<file path="src/rtl/ms_timer.sv">
// ms_timer: millisecond countdown fed by the register-file timer fields.
// Reports a sticky done flag, a busy flag and a one-cycle irq on expiry.
module ms_timer #(
    parameter int unsigned CLK_HZ       = 27000000,
    parameter int unsigned TICKS_PER_MS = CLK_HZ / 1000
) (
    input  logic        clk,
    input  logic        rst,
    input  logic [15:0] time_ms,
    input  logic        start,
    input  logic        irq_enable,
    output logic        done,
    output logic        busy,
    output logic        irq
);
    localparam int unsigned PRESC_W = (TICKS_PER_MS > 1) ? $clog2(TICKS_PER_MS) : 1;
    localparam logic [PRESC_W-1:0] PRESC_MAX = PRESC_W'(TICKS_PER_MS - 1);

    logic               start_q, start_d;
    logic [PRESC_W-1:0] presc_q, presc_d;
    logic [15:0]        remaining_q, remaining_d;
    logic               busy_q, busy_d;
    logic               done_q, done_d;
    logic               irq_q, irq_d;
    logic               start_edge;

    assign start_edge = start & ~start_q;

    always_comb begin
        start_d     = start;
        presc_d     = presc_q;
        remaining_d = remaining_q;
        busy_d      = busy_q;
        done_d      = done_q;
        irq_d       = 1'b0;

        // A start edge outranks everything, including an expiry in the same cycle.
        if (start_edge) begin
            presc_d = '0;
            if (time_ms != 16'd0) begin
                remaining_d = time_ms;
                busy_d      = 1'b1;
                done_d      = 1'b0;
            end else begin
                remaining_d = 16'd0;
                busy_d      = 1'b0;
                done_d      = 1'b1;
                irq_d       = irq_enable;
            end
        end else if (busy_q) begin
            if (presc_q == PRESC_MAX) begin
                presc_d = '0;
                if (remaining_q == 16'd1) begin
                    remaining_d = 16'd0;
                    busy_d      = 1'b0;
                    done_d      = 1'b1;
                    irq_d       = irq_enable;
                end else begin
                    remaining_d = remaining_q - 16'd1;
                end
            end else begin
                presc_d = presc_q + 1'b1;
            end
        end
    end

    always_ff @(posedge clk) begin
        if (rst) begin
            start_q     <= 1'b0;
            presc_q     <= '0;
            remaining_q <= 16'd0;
            busy_q      <= 1'b0;
            done_q      <= 1'b0;
            irq_q       <= 1'b0;
        end else begin
            start_q     <= start_d;
            presc_q     <= presc_d;
            remaining_q <= remaining_d;
            busy_q      <= busy_d;
            done_q      <= done_d;
            irq_q       <= irq_d;
        end
    end

    assign done = done_q;
    assign busy = busy_q;
    assign irq  = irq_q;
endmodule
</file>
<file path="config.mk">
export PLATFORM = asap7
export DESIGN_NAME = ms_timer
export DESIGN_NICKNAME = d
export VERILOG_FILES = /design/src/rtl/ms_timer.sv
export SDC_FILE = /design/constraint.sdc
export NUM_CORES = 1
export LEC_CHECK = 0
export BUFFER_PORTS_ARGS = -buffer_cell BUFx2_ASAP7_75t_R
export CAP_MARGIN = 20
export CORE_MARGIN = 1
export CORE_UTILIZATION = 59
export CORNER = WC
export DETAILED_ROUTE_END_ITERATION = 10
export PLACE_DENSITY = 0.78
export REMOVE_ABC_BUFFERS = 1
export SYNTH_ARGS = -nofsm -noshare
export SYNTH_HDL_FRONTEND = slang
export SYNTH_SLANG_ARGS = --single-unit
export TNS_END_PERCENT = 1
</file>
<file path="constraint.sdc">
# times in ps, capacitances in fF
create_clock -name clk -period 620 [get_ports clk]
set_clock_uncertainty 20 [all_clocks]
set_input_delay 124 -clock clk [delete_from_list [all_inputs] [get_ports clk]]
set_output_delay 124 -clock clk [all_outputs]
set_load 2 [all_outputs]
</file>
==> summary.md, run 1 <==
| Metric | Value |
|---|---|
| Normalized max-slew margin | `0.523` |
| Routing usage on M4 | `0.0310` |
| Reg2reg start | `busy` |
| Leakage | `around 360 nW` |
| Site Rows | `25` |
| R2R setup slack | `109 ps` |
| Ant. Diodes | `0` |
| Number of buffers created by CTS | `5` |
| WP data arrival | `between 500 and 600 ps` |
| CP Launch Type | `flip-flop` |
| Total GRT Usage | `0.0868` |
| Final total power | `roughly 120 uW` |
| Vias in the first global route | `around 2000` |
| End of the critical path | `presc_q[14]` |
| Reg2Reg Depth | `5` |
| CP Capture Type | `flip-flop` |
| Via-to-Cell Ratio | `7.45` |
| Global-route wire length before repair | `888 um` |
| Via count | `2249` |
| Final critical-path required period | `511 ps` |
| Largest net degree at the start of global routing | `20` |
| Pwr/cell area | `3680 nW/um2` |
| Final worst setup slack | `109 ps` |
| Pre-antenna DRT Iters | `4` |
| Least-Margin Pin Slew | `approximately 150 ps` |
| Synth Instances | `238` |
| Seq pwr share | `0.479` |
| Clock H-tree levels | `2` |
| Die area | `82.5 um2` |
| Fin crit share | `0.824` |
| RSZ-0062 raised after global routing | `false` |
| Worst hold path class | `input pin to flip-flop` |
| Syn Area/Cell | `0.124 um2` |
| Core footprint | `roughly 47 um2` |
| M2 GRT Util | `0.215` |
| Setup Crit Path Kind | `flip-flop to flip-flop` |
| Residual DRC count | `0` |
| CTS tree | `built` |
| Post-cts sizing count | `0` |
| Worst skew pair latency | `between 70 and 80 ps` |
| Die W | `9.08 um` |
| Int Pwr | `89.4 uW` |
| Initial core utilization | `0.625` |
| Crit-path max FO | `7` |
| Combinational power share | `0.159` |
| Finish-stage setup viols | `0` |
| Status | `completed` |
| Setup repair bufs after CTS | `0` |
| Gr busiest metal | `M2` |
| WL final | `550 um` |
| Pins Over Slew Limit | `0` |
| Area growth from synthesis to layout | `9.50%` |
| Fmax | `1.96 GHz` |
| Root buf cell | `BUFx2` |
| Routability congestion estimate | `0.530` |
| Yosys warnings | `1` |
| Post-synthesis cell area | `29.6 um2` |
| Fraction of final layout cells sized beyond drive strength 1 | `0.274` |
| FF+latch count, synth | `35` |
| Clk buf depth | `2` |
| Worst-path clk slew | `50 ps` |
| Remaining antenna violation count | `0` |
| CTS Hold Bufs | `0` |
| Dpl ws | `118 ps` |
| Fillers | `259` |
| I/O pin cnt | `23` |
| M3 Usage GRT | `0.153` |
| Fin. Hold Viols | `0` |
| Clk sinks | `35` |
| Hold depth | `3` |
| Launch point of the worst path | `busy` |
| Clk pwr share | `0.362` |
| GRT Residual Overflow | `0` |
| CP required | `660 ps` |
| Setup TNS | `0 ps` |
| IO Port Bufs | `22` |
| VDD IR max | `0.00115 V` |
| Die Y-Extent | `9.08 um` |
| Iter 0 DRT Violations | `70` |
| Sequential area share after synthesis | `0.345` |
| Switch Pwr | `29.6 uW` |
| Max cap viols | `0` |
| Switching Fraction | `0.248` |
| Reg2reg end | `presc_q[14]` |
| DP Wirelength | `405 um` |
| Final net count | `271` |
| DR WL/cell | `around 1.8 um` |
| Unique cell type count in the Yosys netlist | `28` |
[logic make-up after synthesis]
logic type	Yosys count	share of synthesized area
AO/OA/AOI/OAI	38	0.160
XOR/XNOR	6	0.0325
buffers and inverters	37	0.0778
flip-flops	35	0.345
AND/OR/NAND/NOR	122	0.385
[how the worst min path moves through the flow]
stage               startpoint              end  slack (ps)
5_1_grt            time_ms[15]  remaining_q[15]          51
3_5_place_dp        presc_q[3]       presc_q[3]          88
2_1_floorplan  remaining_q[11]  remaining_q[11]          79
3_3_place_gp        presc_q[3]       presc_q[3]          87
6_report           time_ms[15]  remaining_q[15]          57
4_1_cts            time_ms[15]  remaining_q[15]          56
[final cells by class]
class	count	area (um2)	share of cell area
Inverter	19	0.831	0.0256
Timing Repair Buffer	24	1.75	0.0540
Clock buffer	8	1.08	0.0333
Multi-Input combinational cell	166	17.1	0.527
Sequential cell	35	10.2	0.315
Tap cell	50	1.46	0.0450
[stage by stage]
stage	utilization	hold slack (ps)	std cells	instance area [um2]
6_report	0.684	57.0	302	32.4
5_1_grt	0.684	51.1	302	32.4
4_1_cts	0.684	55.7	302	32.4
3_5_place_dp	0.662	87.7	294	31.3
3_3_place_gp	0.662	86.7	294	31.3
2_1_floorplan	-	79.2	220	28.1
[sequential cells by signal (all words and copies together) (netlist names)]
| signal | cells |
|---|---|
| presc_q | 15 |
| done | 1 |
| irq | 1 |
| busy | 1 |
| start_q | 1 |
| remaining_q | 16 |
[cells in the mapped netlist, drive strengths merged]
master / n / area [um2]
AND2: 12 / 1.05
AND3: 27 / 2.36
AND4: 10 / 1.02
AND5: 10 / 1.17
AO21: 7 / 0.612
AO221: 2 / 0.292
AO31: 2 / 0.467
AO32: 6 / 0.700
AOI21: 2 / 0.233
AOI211: 3 / 0.525
AOI22: 1 / 0.146
AOI221: 1 / 0.204
BUF: 18 / 1.47
DFFHQN: 35 / 10.2
INV: 19 / 0.831
NAND2: 20 / 1.75
NOR2: 8 / 0.700
OA21: 5 / 0.510
OA211: 3 / 0.350
OAI21: 6 / 0.700
OR2: 9 / 0.787
OR3: 12 / 1.05
OR4: 8 / 0.816
OR5: 6 / 0.700
XNOR2: 4 / 0.642
XOR2: 2 / 0.321
[layer usage]
| metal | wire length [um] | part of all wire |
|---|---|---|
| M3 | 243 | 0.44 |
| M7 | 0 | 0 |
| M6 | 1 | 0.0018 |
| M2 | 231 | 0.42 |
| M4 | 56 | 0.10 |
| M5 | 16 | 0.029 |
[cells in the final DEF (no fill, tap or decap), types with 7 or more instances in the layout]
master,synthesis,routed
DFFHQNx1,35,35
BUFx2,15,30
AND3x1,27,27
NAND2x1,20,20
INVx1,19,19
AND2x2,12,12
OR3x1,12,12
AND4x1,10,10
AND5x1,10,10
OR2x2,9,9
OR4x1,8,8
NOR2x1,8,8
AO21x1,7,7
[power groups by stage]
| stage | registers (mW) | clock network (mW) | logic (mW) |
|---|---|---|---|
| 6_report | 0.0572 | 0.0432 | 0.0190 |
| 5_1_grt | 0.0574 | 0.0450 | 0.0197 |
| 4_1_cts | 0.0572 | 0.0434 | 0.0189 |
| 3_5_place_dp | 0.0594 | 0 | 0.0188 |
| 3_3_place_gp | 0.0594 | 0 | 0.0188 |
| 2_1_floorplan | 0.0590 | 0 | 0.0146 |
[worst max-delay path, stage by stage, from the launching register on]
cell      delay [ps]
DFFHQNx1         119
OR5x1            107
OR4x1             86
OR5x1             86
XNOR2x2           48
AND2x2            27
Power figures use the tool's default switching activity.
==> inputs of run 2 (changes only) <==
- clock period: 620 -> 480 ps (I/O delays scaled with it)
==> run 2 against run 1 <==
  * Critical path depth is the same
  * Worst setup slack worse by 96 ps
  * Via count up 5.6%
  * Total power rose by 18%
  * Clock power down 7.9%
  * First-iteration DRC count fell by 39%
  * Combinational power up 46%
  * Die area stayed put
  * Count of clock-buffer cells in the layout unchanged
  * Worst hold slack worse by 28 ps
  * Sequential cell count unchanged
  * Largest cell class unchanged
  * Largest power group unchanged
  * Highest routed layer is now M5
==> summary.md, run 2 (synthesized netlist as in run 1, its figures left out) <==
| Metric | Value |
|---|---|
| Status | `completed` |
| Final net count | `295 (+8.9%)` |
| Global-route wire length before repair | `925 um (+4.2%)` |
| DP Wirelength | `446 um (+10%)` |
| Fmax | `2.14 GHz (+9.4%)` |
| DR WL/cell | `1.79 um (-1.5%)` |
| Total GRT Usage | `0.0908 (+0.00405)` |
| Die area | `82.5 um2 (unchanged)` |
| GRT Residual Overflow | `0 (unchanged)` |
| Commonest non-fill, non-tap cell in the layout | `BUFx2` |
| Remaining antenna violation count | `0 (unchanged)` |
| Leakage | `393 nW (+8.1%)` |
| Reg2reg start | `presc_q[5]` |
| Area of the multi-input gates | `17.1 um2 (about the same)` |
| Residual DRC count | `0 (unchanged)` |
| Vias in the first global route | `2091 (+5.4%)` |
| Via count | `2374 (+5.6%)` |
| Pins Over Slew Limit | `0 (unchanged)` |
| Via-to-Cell Ratio | `7.28 (-2.2%)` |
| Worst-path clk slew | `48 ps (-2 ps)` |
| Die Y-Extent | `9.08 um (unchanged)` |
| CP required | `534 ps (-125 ps)` |
| VDD IR max | `0.00103 V (-11%)` |
| Number of buffers created by CTS | `5 (unchanged)` |
| Fraction of final layout cells sized beyond drive strength 1 | `0.341 (+0.0668)` |
| CP Cell Sequence | `OR4x1 -> OR5x1 -> OR2x2 -> OR4x1 -> OA211x2` |
| Ant. Diodes | `0 (unchanged)` |
| Least-Margin Pin Slew | `126 ps (-26.3 ps)` |
| WL final | `585 um (+6.4%)` |
| Launch point of the worst path | `presc_q[5]` |
| Clk sinks | `35 (unchanged)` |
| RSZ-0062 raised after global routing | `false` |
| Hold_ws | `29.2 ps (-27.8 ps)` |
| Setup Crit Path Kind | `flip-flop to flip-flop` |
| CP Capture Type | `flip-flop` |
| Max cap viols | `0 (unchanged)` |
| Fillers | `282 (+8.9%)` |
| Fin crit share | `0.973 (+0.149)` |
| I/O pin cnt | `23 (unchanged)` |
| Crit-path max FO | `12 (+5)` |
| WP data arrival | `521 ps (-29 ps)` |
| Initial core utilization | `0.625 (unchanged)` |
| FF+latch area | `10.2 um2 (unchanged)` |
| Critical path's largest stage delay | `106 ps (-13 ps)` |
| Die W | `9.08 um (unchanged)` |
| IO Port Bufs | `22 (unchanged)` |
| Max reg flops | `16 (unchanged)` |
| Worst skew pair latency | `77 ps (-2 ps)` |
| CP Launch Type | `flip-flop` |
| CP most frequent cell | `OR4x1` |
| Fin. Hold Viols | `0 (unchanged)` |
| Core footprint | `47.4 um2 (unchanged)` |
| Clock H-tree levels | `2 (unchanged)` |
| Worst hold path class | `input pin to flip-flop` |
| CTS Hold Bufs | `0 (unchanged)` |
| Worst path slowest cell | `DFFHQNx1` |
| Root buf cell | `BUFx2` |
| Routability congestion estimate | `0.550 (+3.8%)` |
| Iter 0 DRT Violations | `43 (-39%)` |
| Pwr/cell area | `4140 nW/um2 (+13%)` |
| Final total power | `141 uW (+18%)` |
| Largest Register | `remaining_q` |
| Normalized max-slew margin | `0.606 (+0.0823)` |
| Hold wc startpoint | `time_ms[15]` |
| Top Registers | `remaining_q x16, presc_q x15` |
| Site Rows | `25 (unchanged)` |
| Pre-antenna DRT Iters | `4 (unchanged)` |
| Largest net degree at the start of global routing | `20 (unchanged)` |
| Final critical-path required period | `467 ps (-44.1 ps)` |
| CTS tree | `built` |
| Finish-stage setup viols | `0 (unchanged)` |
| Clk buf depth | `2 (unchanged)` |
| Most frequent cells in the layout | `BUFx2 (51), DFFHQNx1 (35), AND3x1 (26)` |
| Area growth from synthesis to layout | `14.6%` |
==> run 2: cell count changes in the layout (fill, tap and decap cells not counted) <==
cell,change
BUFx3,+3
AND3x1,-1
AND3x2,+1
BUFx2,+21
BUFx24,-1
BUFx6f,+1
==> run 2: what timing repair did <==
action / in CTS / in global routing
endpoints found under the hold margin: 0 / 0
setup buffers: 0 / 2
setup endpoints to repair: 0 / 2
resized for setup: 0 / 1
==> run 2: path summary, 6_finish.rpt <==
kind / to / slack (ps) / cells past startpoint
worst max register to register: remaining_q[9] / 13 / 5
worst max-delay path: remaining_q[9] / 13 / 5
worst min-delay path: remaining_q[15] / 29 / 3
worst min register to register: remaining_q[11] / 85 / 2
==> run 2: worst max-delay path: cells and delay by family (launching register included) <==
family	cells	cell delay (ps)
AOI/OAI and AO/OA	1	54
and+or+nand+nor	4	282
DFF	1	106
==> run 2: through the flow <==
stage	std cells	util	TNS, ps	setup slack, ps	cell area [um2]
finish	326	0.716	0	13.0	33.9
CTS	324	0.713	0	8.93	33.8
global placement	316	0.698	0	17.5	33.1
detailed placement	316	0.698	0	12.2	33.1
global route	326	0.716	0	2.25	33.9
floorplan	220	-	-5.72	-5.72	28.1
==> run 2: area by class of cell <==
type,instances,area share
multi-input combinational,166,0.504
clock buffer,8,0.0210
sequential,35,0.301
inverter,19,0.0245
tap,50,0.0430
timing repair buffer,48,0.107
==> run 2: routing by layer <==
| layer | global-route usage | wire length, um |
|---|---|---|
| M7 | 0 | 0 |
| M3 | 0.166 | 265 |
| M5 | 0.0222 | 12 |
| M2 | 0.221 | 226 |
| M4 | 0.0346 | 81 |
| M6 | 0 | 0 |
==> run 2: power breakdown <==
group / switching [mW] / internal, mW / total [mW]
Combinational: 0.0138 / 0.0136 / 0.0277
Clock: 0.0215 / 0.0183 / 0.0398
Sequential: 0.00245 / 0.0705 / 0.0731
==> inputs of run 3 (changes only) <==
- CAP_MARGIN: 20 -> 40
- GPL_TIMING_DRIVEN: unset -> 0
==> run 3 against run 2 <==
  * Cell area down 1.3%
  * Final cell count down 3.4%
  * First-iteration DRC count up 12%
  * Worst hold slack lost 1.9 ps
  * Total power up 7.8%
  * Sequential power barely moved
  * Combinational power decreased by 4%
  * Routed wire length fell by 1.9%
  * Critical path depth is the same
  * Worst setup slack got worse by 4.7 ps
==> summary.md, run 3 (synthesized netlist as in run 1, its figures left out) <==
| Metric | Value |
|---|---|
| WL final | `574 um (-1.9%)` |
| Finished Layout Cells | `315 (-3.4%)` |
| Largest Register | `remaining_q` |
| Hold worst-path end | `remaining_q[15]` |
| Area of the multi-input gates | `17.3 um2 (+1.3%)` |
| M4 routed WL | `70 um (-14%)` |
| WP data arrival | `531 ps (+10 ps)` |
| Setup Crit Path Kind | `flip-flop to flip-flop` |
| Vias in the first global route | `2079 (-0.57%)` |
| Crit path max-delay family | `simple AND/OR/NAND/NOR gates` |
| Fillers | `256 (-9.2%)` |
| Site Rows | `25 (unchanged)` |
| Residual DRC count | `0 (unchanged)` |
| Most frequent cells in the layout | `BUFx2 (42), DFFHQNx1 (35), AND3x1 (26)` |
| Fin. Hold Viols | `0 (unchanged)` |
| CTS tree | `built` |
| Global-route wire length before repair | `921 um (-0.43%)` |
| Number of buffers created by CTS | `5 (unchanged)` |
| Pre-antenna DRT Iters | `4 (unchanged)` |
| Clk sinks | `35 (unchanged)` |
| Fin crit share | `0.983 (+0.00989)` |
| Root buf cell | `BUFx2` |
| CP most frequent cell | `OR4x1` |
| Worst-path clk slew | `53 ps (+5 ps)` |
| Status | `completed` |
| Commonest non-fill, non-tap cell in the layout | `BUFx2` |
| Clock H-tree levels | `2 (unchanged)` |
| Reg2Reg Depth | `5 (unchanged)` |
| CP Launch Type | `flip-flop` |
| Area growth from synthesis to layout | `13.1%` |
| Die area | `82.5 um2 (unchanged)` |
| FF+latch area | `10.2 um2 (unchanged)` |
| Core footprint | `47.4 um2 (unchanged)` |
| Final net count | `284 (-3.7%)` |
| RSZ-0062 raised after global routing | `true` |
| DR WL/cell | `1.82 um (+1.5%)` |
| Top Registers | `remaining_q x16, presc_q x15` |
| CP Capture Type | `flip-flop` |
| Placed Cells | `292 (-7.6%)` |
| Critical path's largest stage delay | `115 ps (+10 ps)` |
| Via count | `2263 (-4.7%)` |
| Initial core utilization | `0.625 (unchanged)` |
| Least-Margin Pin Slew | `251 ps (+125 ps)` |
| Pwr/cell area | `4520 nW/um2 (+9.2%)` |
| CP bufs+invs | `0 (unchanged)` |
| Setup TNS | `0 ps (unchanged)` |
| GRT Residual Overflow | `0 (unchanged)` |
| Normalized max-slew margin | `0.214 (-0.391)` |
| Pins Over Slew Limit | `0 (unchanged)` |
| Worst path slowest cell | `DFFHQNx1` |
| Final critical-path required period | `472 ps (+4.75 ps)` |
| Via-to-Cell Ratio | `7.18 (-1.3%)` |
| Total GRT Usage | `0.0895 (-0.00133)` |
| CP required | `540 ps (+5 ps)` |
| I/O pin cnt | `23 (unchanged)` |
| DP Wirelength | `388 um (-13%)` |
| Final Util | `0.707 (-0.00923)` |
| Crit-path max FO | `12 (unchanged)` |
| Clk buf depth | `2 (unchanged)` |
| Leakage | `384 nW (-2.2%)` |
| Hold wc startpoint | `time_ms[15]` |
| Reg2reg end | `remaining_q[9]` |
| Worst hold path class | `input pin to flip-flop` |
| Fmax | `2.12 GHz (-1.0%)` |
| Worst skew pair latency | `79 ps (+2 ps)` |
| Finish-stage setup viols | `0 (unchanged)` |
| Launch point of the worst path | `presc_q[5]` |
| Largest net degree at the start of global routing | `25 (+25%)` |
| CP Cell Sequence | `OR4x1 -> OR5x1 -> OR2x6 -> OR4x1 -> OA211x2` |
| R2R setup slack | `8 ps (-5 ps)` |
| Ant. Diodes | `0 (unchanged)` |
| VDD IR max | `0.00129 V (+25%)` |
| Die W | `9.08 um (unchanged)` |
| Max cap viols | `0 (unchanged)` |
| Max reg flops | `16 (unchanged)` |
| DRT M2 WL | `225 um (-0.44%)` |
| Routability congestion estimate | `0.530 (-3.5%)` |
| M3 WL | `262 um (-1.1%)` |
| CTS Hold Bufs | `0 (unchanged)` |
| IO Port Bufs | `22 (unchanged)` |
| Hold depth | `3 (unchanged)` |
| Die Y-Extent | `9.08 um (unchanged)` |
| Iter 0 DRT Violations | `48 (+12%)` |
| Reg2reg start | `presc_q[5]` |
| Remaining antenna violation count | `0 (unchanged)` |
| Fraction of final layout cells sized beyond drive strength 1 | `0.325 (-0.0161)` |
==> run 3: power breakdown <==
part	total (mW)	internal [mW]	switching, mW
sequential	0.0733	0.0705	0.00268
clock	0.0518	0.0288	0.0230
combinational	0.0265	0.0129	0.0133
==> run 3: worst reg2reg max path: cells and delay by family (launching register included) <==
family,cells,stage delay (ps)
AOI/OAI and AO/OA,1,55
DFF,1,115
and+or+nand+nor,4,283
==> run 3: repair_timing <==
action / 4_1_cts / 5_1_grt
setup buffers: 9 / 6
pin swaps: 2 / 3
hold endpoints to repair: 0 / 0
resized for setup: 4 / 1
endpoints found under the setup margin: 18 / 9
gates cloned: 0 / 0
==> run 3: through the flow <==
| step | power (mW) | instance area (um2) | worst slack (ps) | hold WS (ps) |
|---|---|---|---|---|
| global placement | 0.101 | 31.2 | -31.6 | 86.7 |
| finish | 0.152 | 33.5 | 8.27 | 27.4 |
| floorplan | 0.0950 | 28.1 | -5.72 | 67.3 |
| global route | 0.155 | 33.5 | -2.61 | 23.9 |
| detailed placement | 0.101 | 31.2 | -31.1 | 87.7 |
| CTS | 0.150 | 33.1 | -10.8 | 25.7 |
==> run 3: area by class of cell <==
cell class                 instances  share of cell area
sequential                        35               0.305
clock buffer                       8              0.0292
timing repair buffer              37              0.0805
multi-input combinational        166               0.517
inverter                          19              0.0248
tap                               50              0.0435
==> run 3: per-layer routing <==
layer / track usage / vias to the layer above / part of all wire
M1: - / 916 / -
M2: 0.219 / 1167 / 0.39
M3: 0.163 / 161 / 0.46
M4: 0.0295 / 19 / 0.12
M5: 0.0244 / 0 / 0.026
M6: 0 / 0 / 0
M7: 0 / - / 0
==> run 3: how the worst max path moves through the flow <==
stage,end,slack (ps),cells after the start
6_report,remaining_q[9],8,5
5_1_grt,presc_q[14],-3,5
4_1_cts,presc_q[14],-11,5
3_5_place_dp,presc_q[14],-31,5
3_3_place_gp,presc_q[14],-32,5
2_1_floorplan,presc_q[14],-6,5
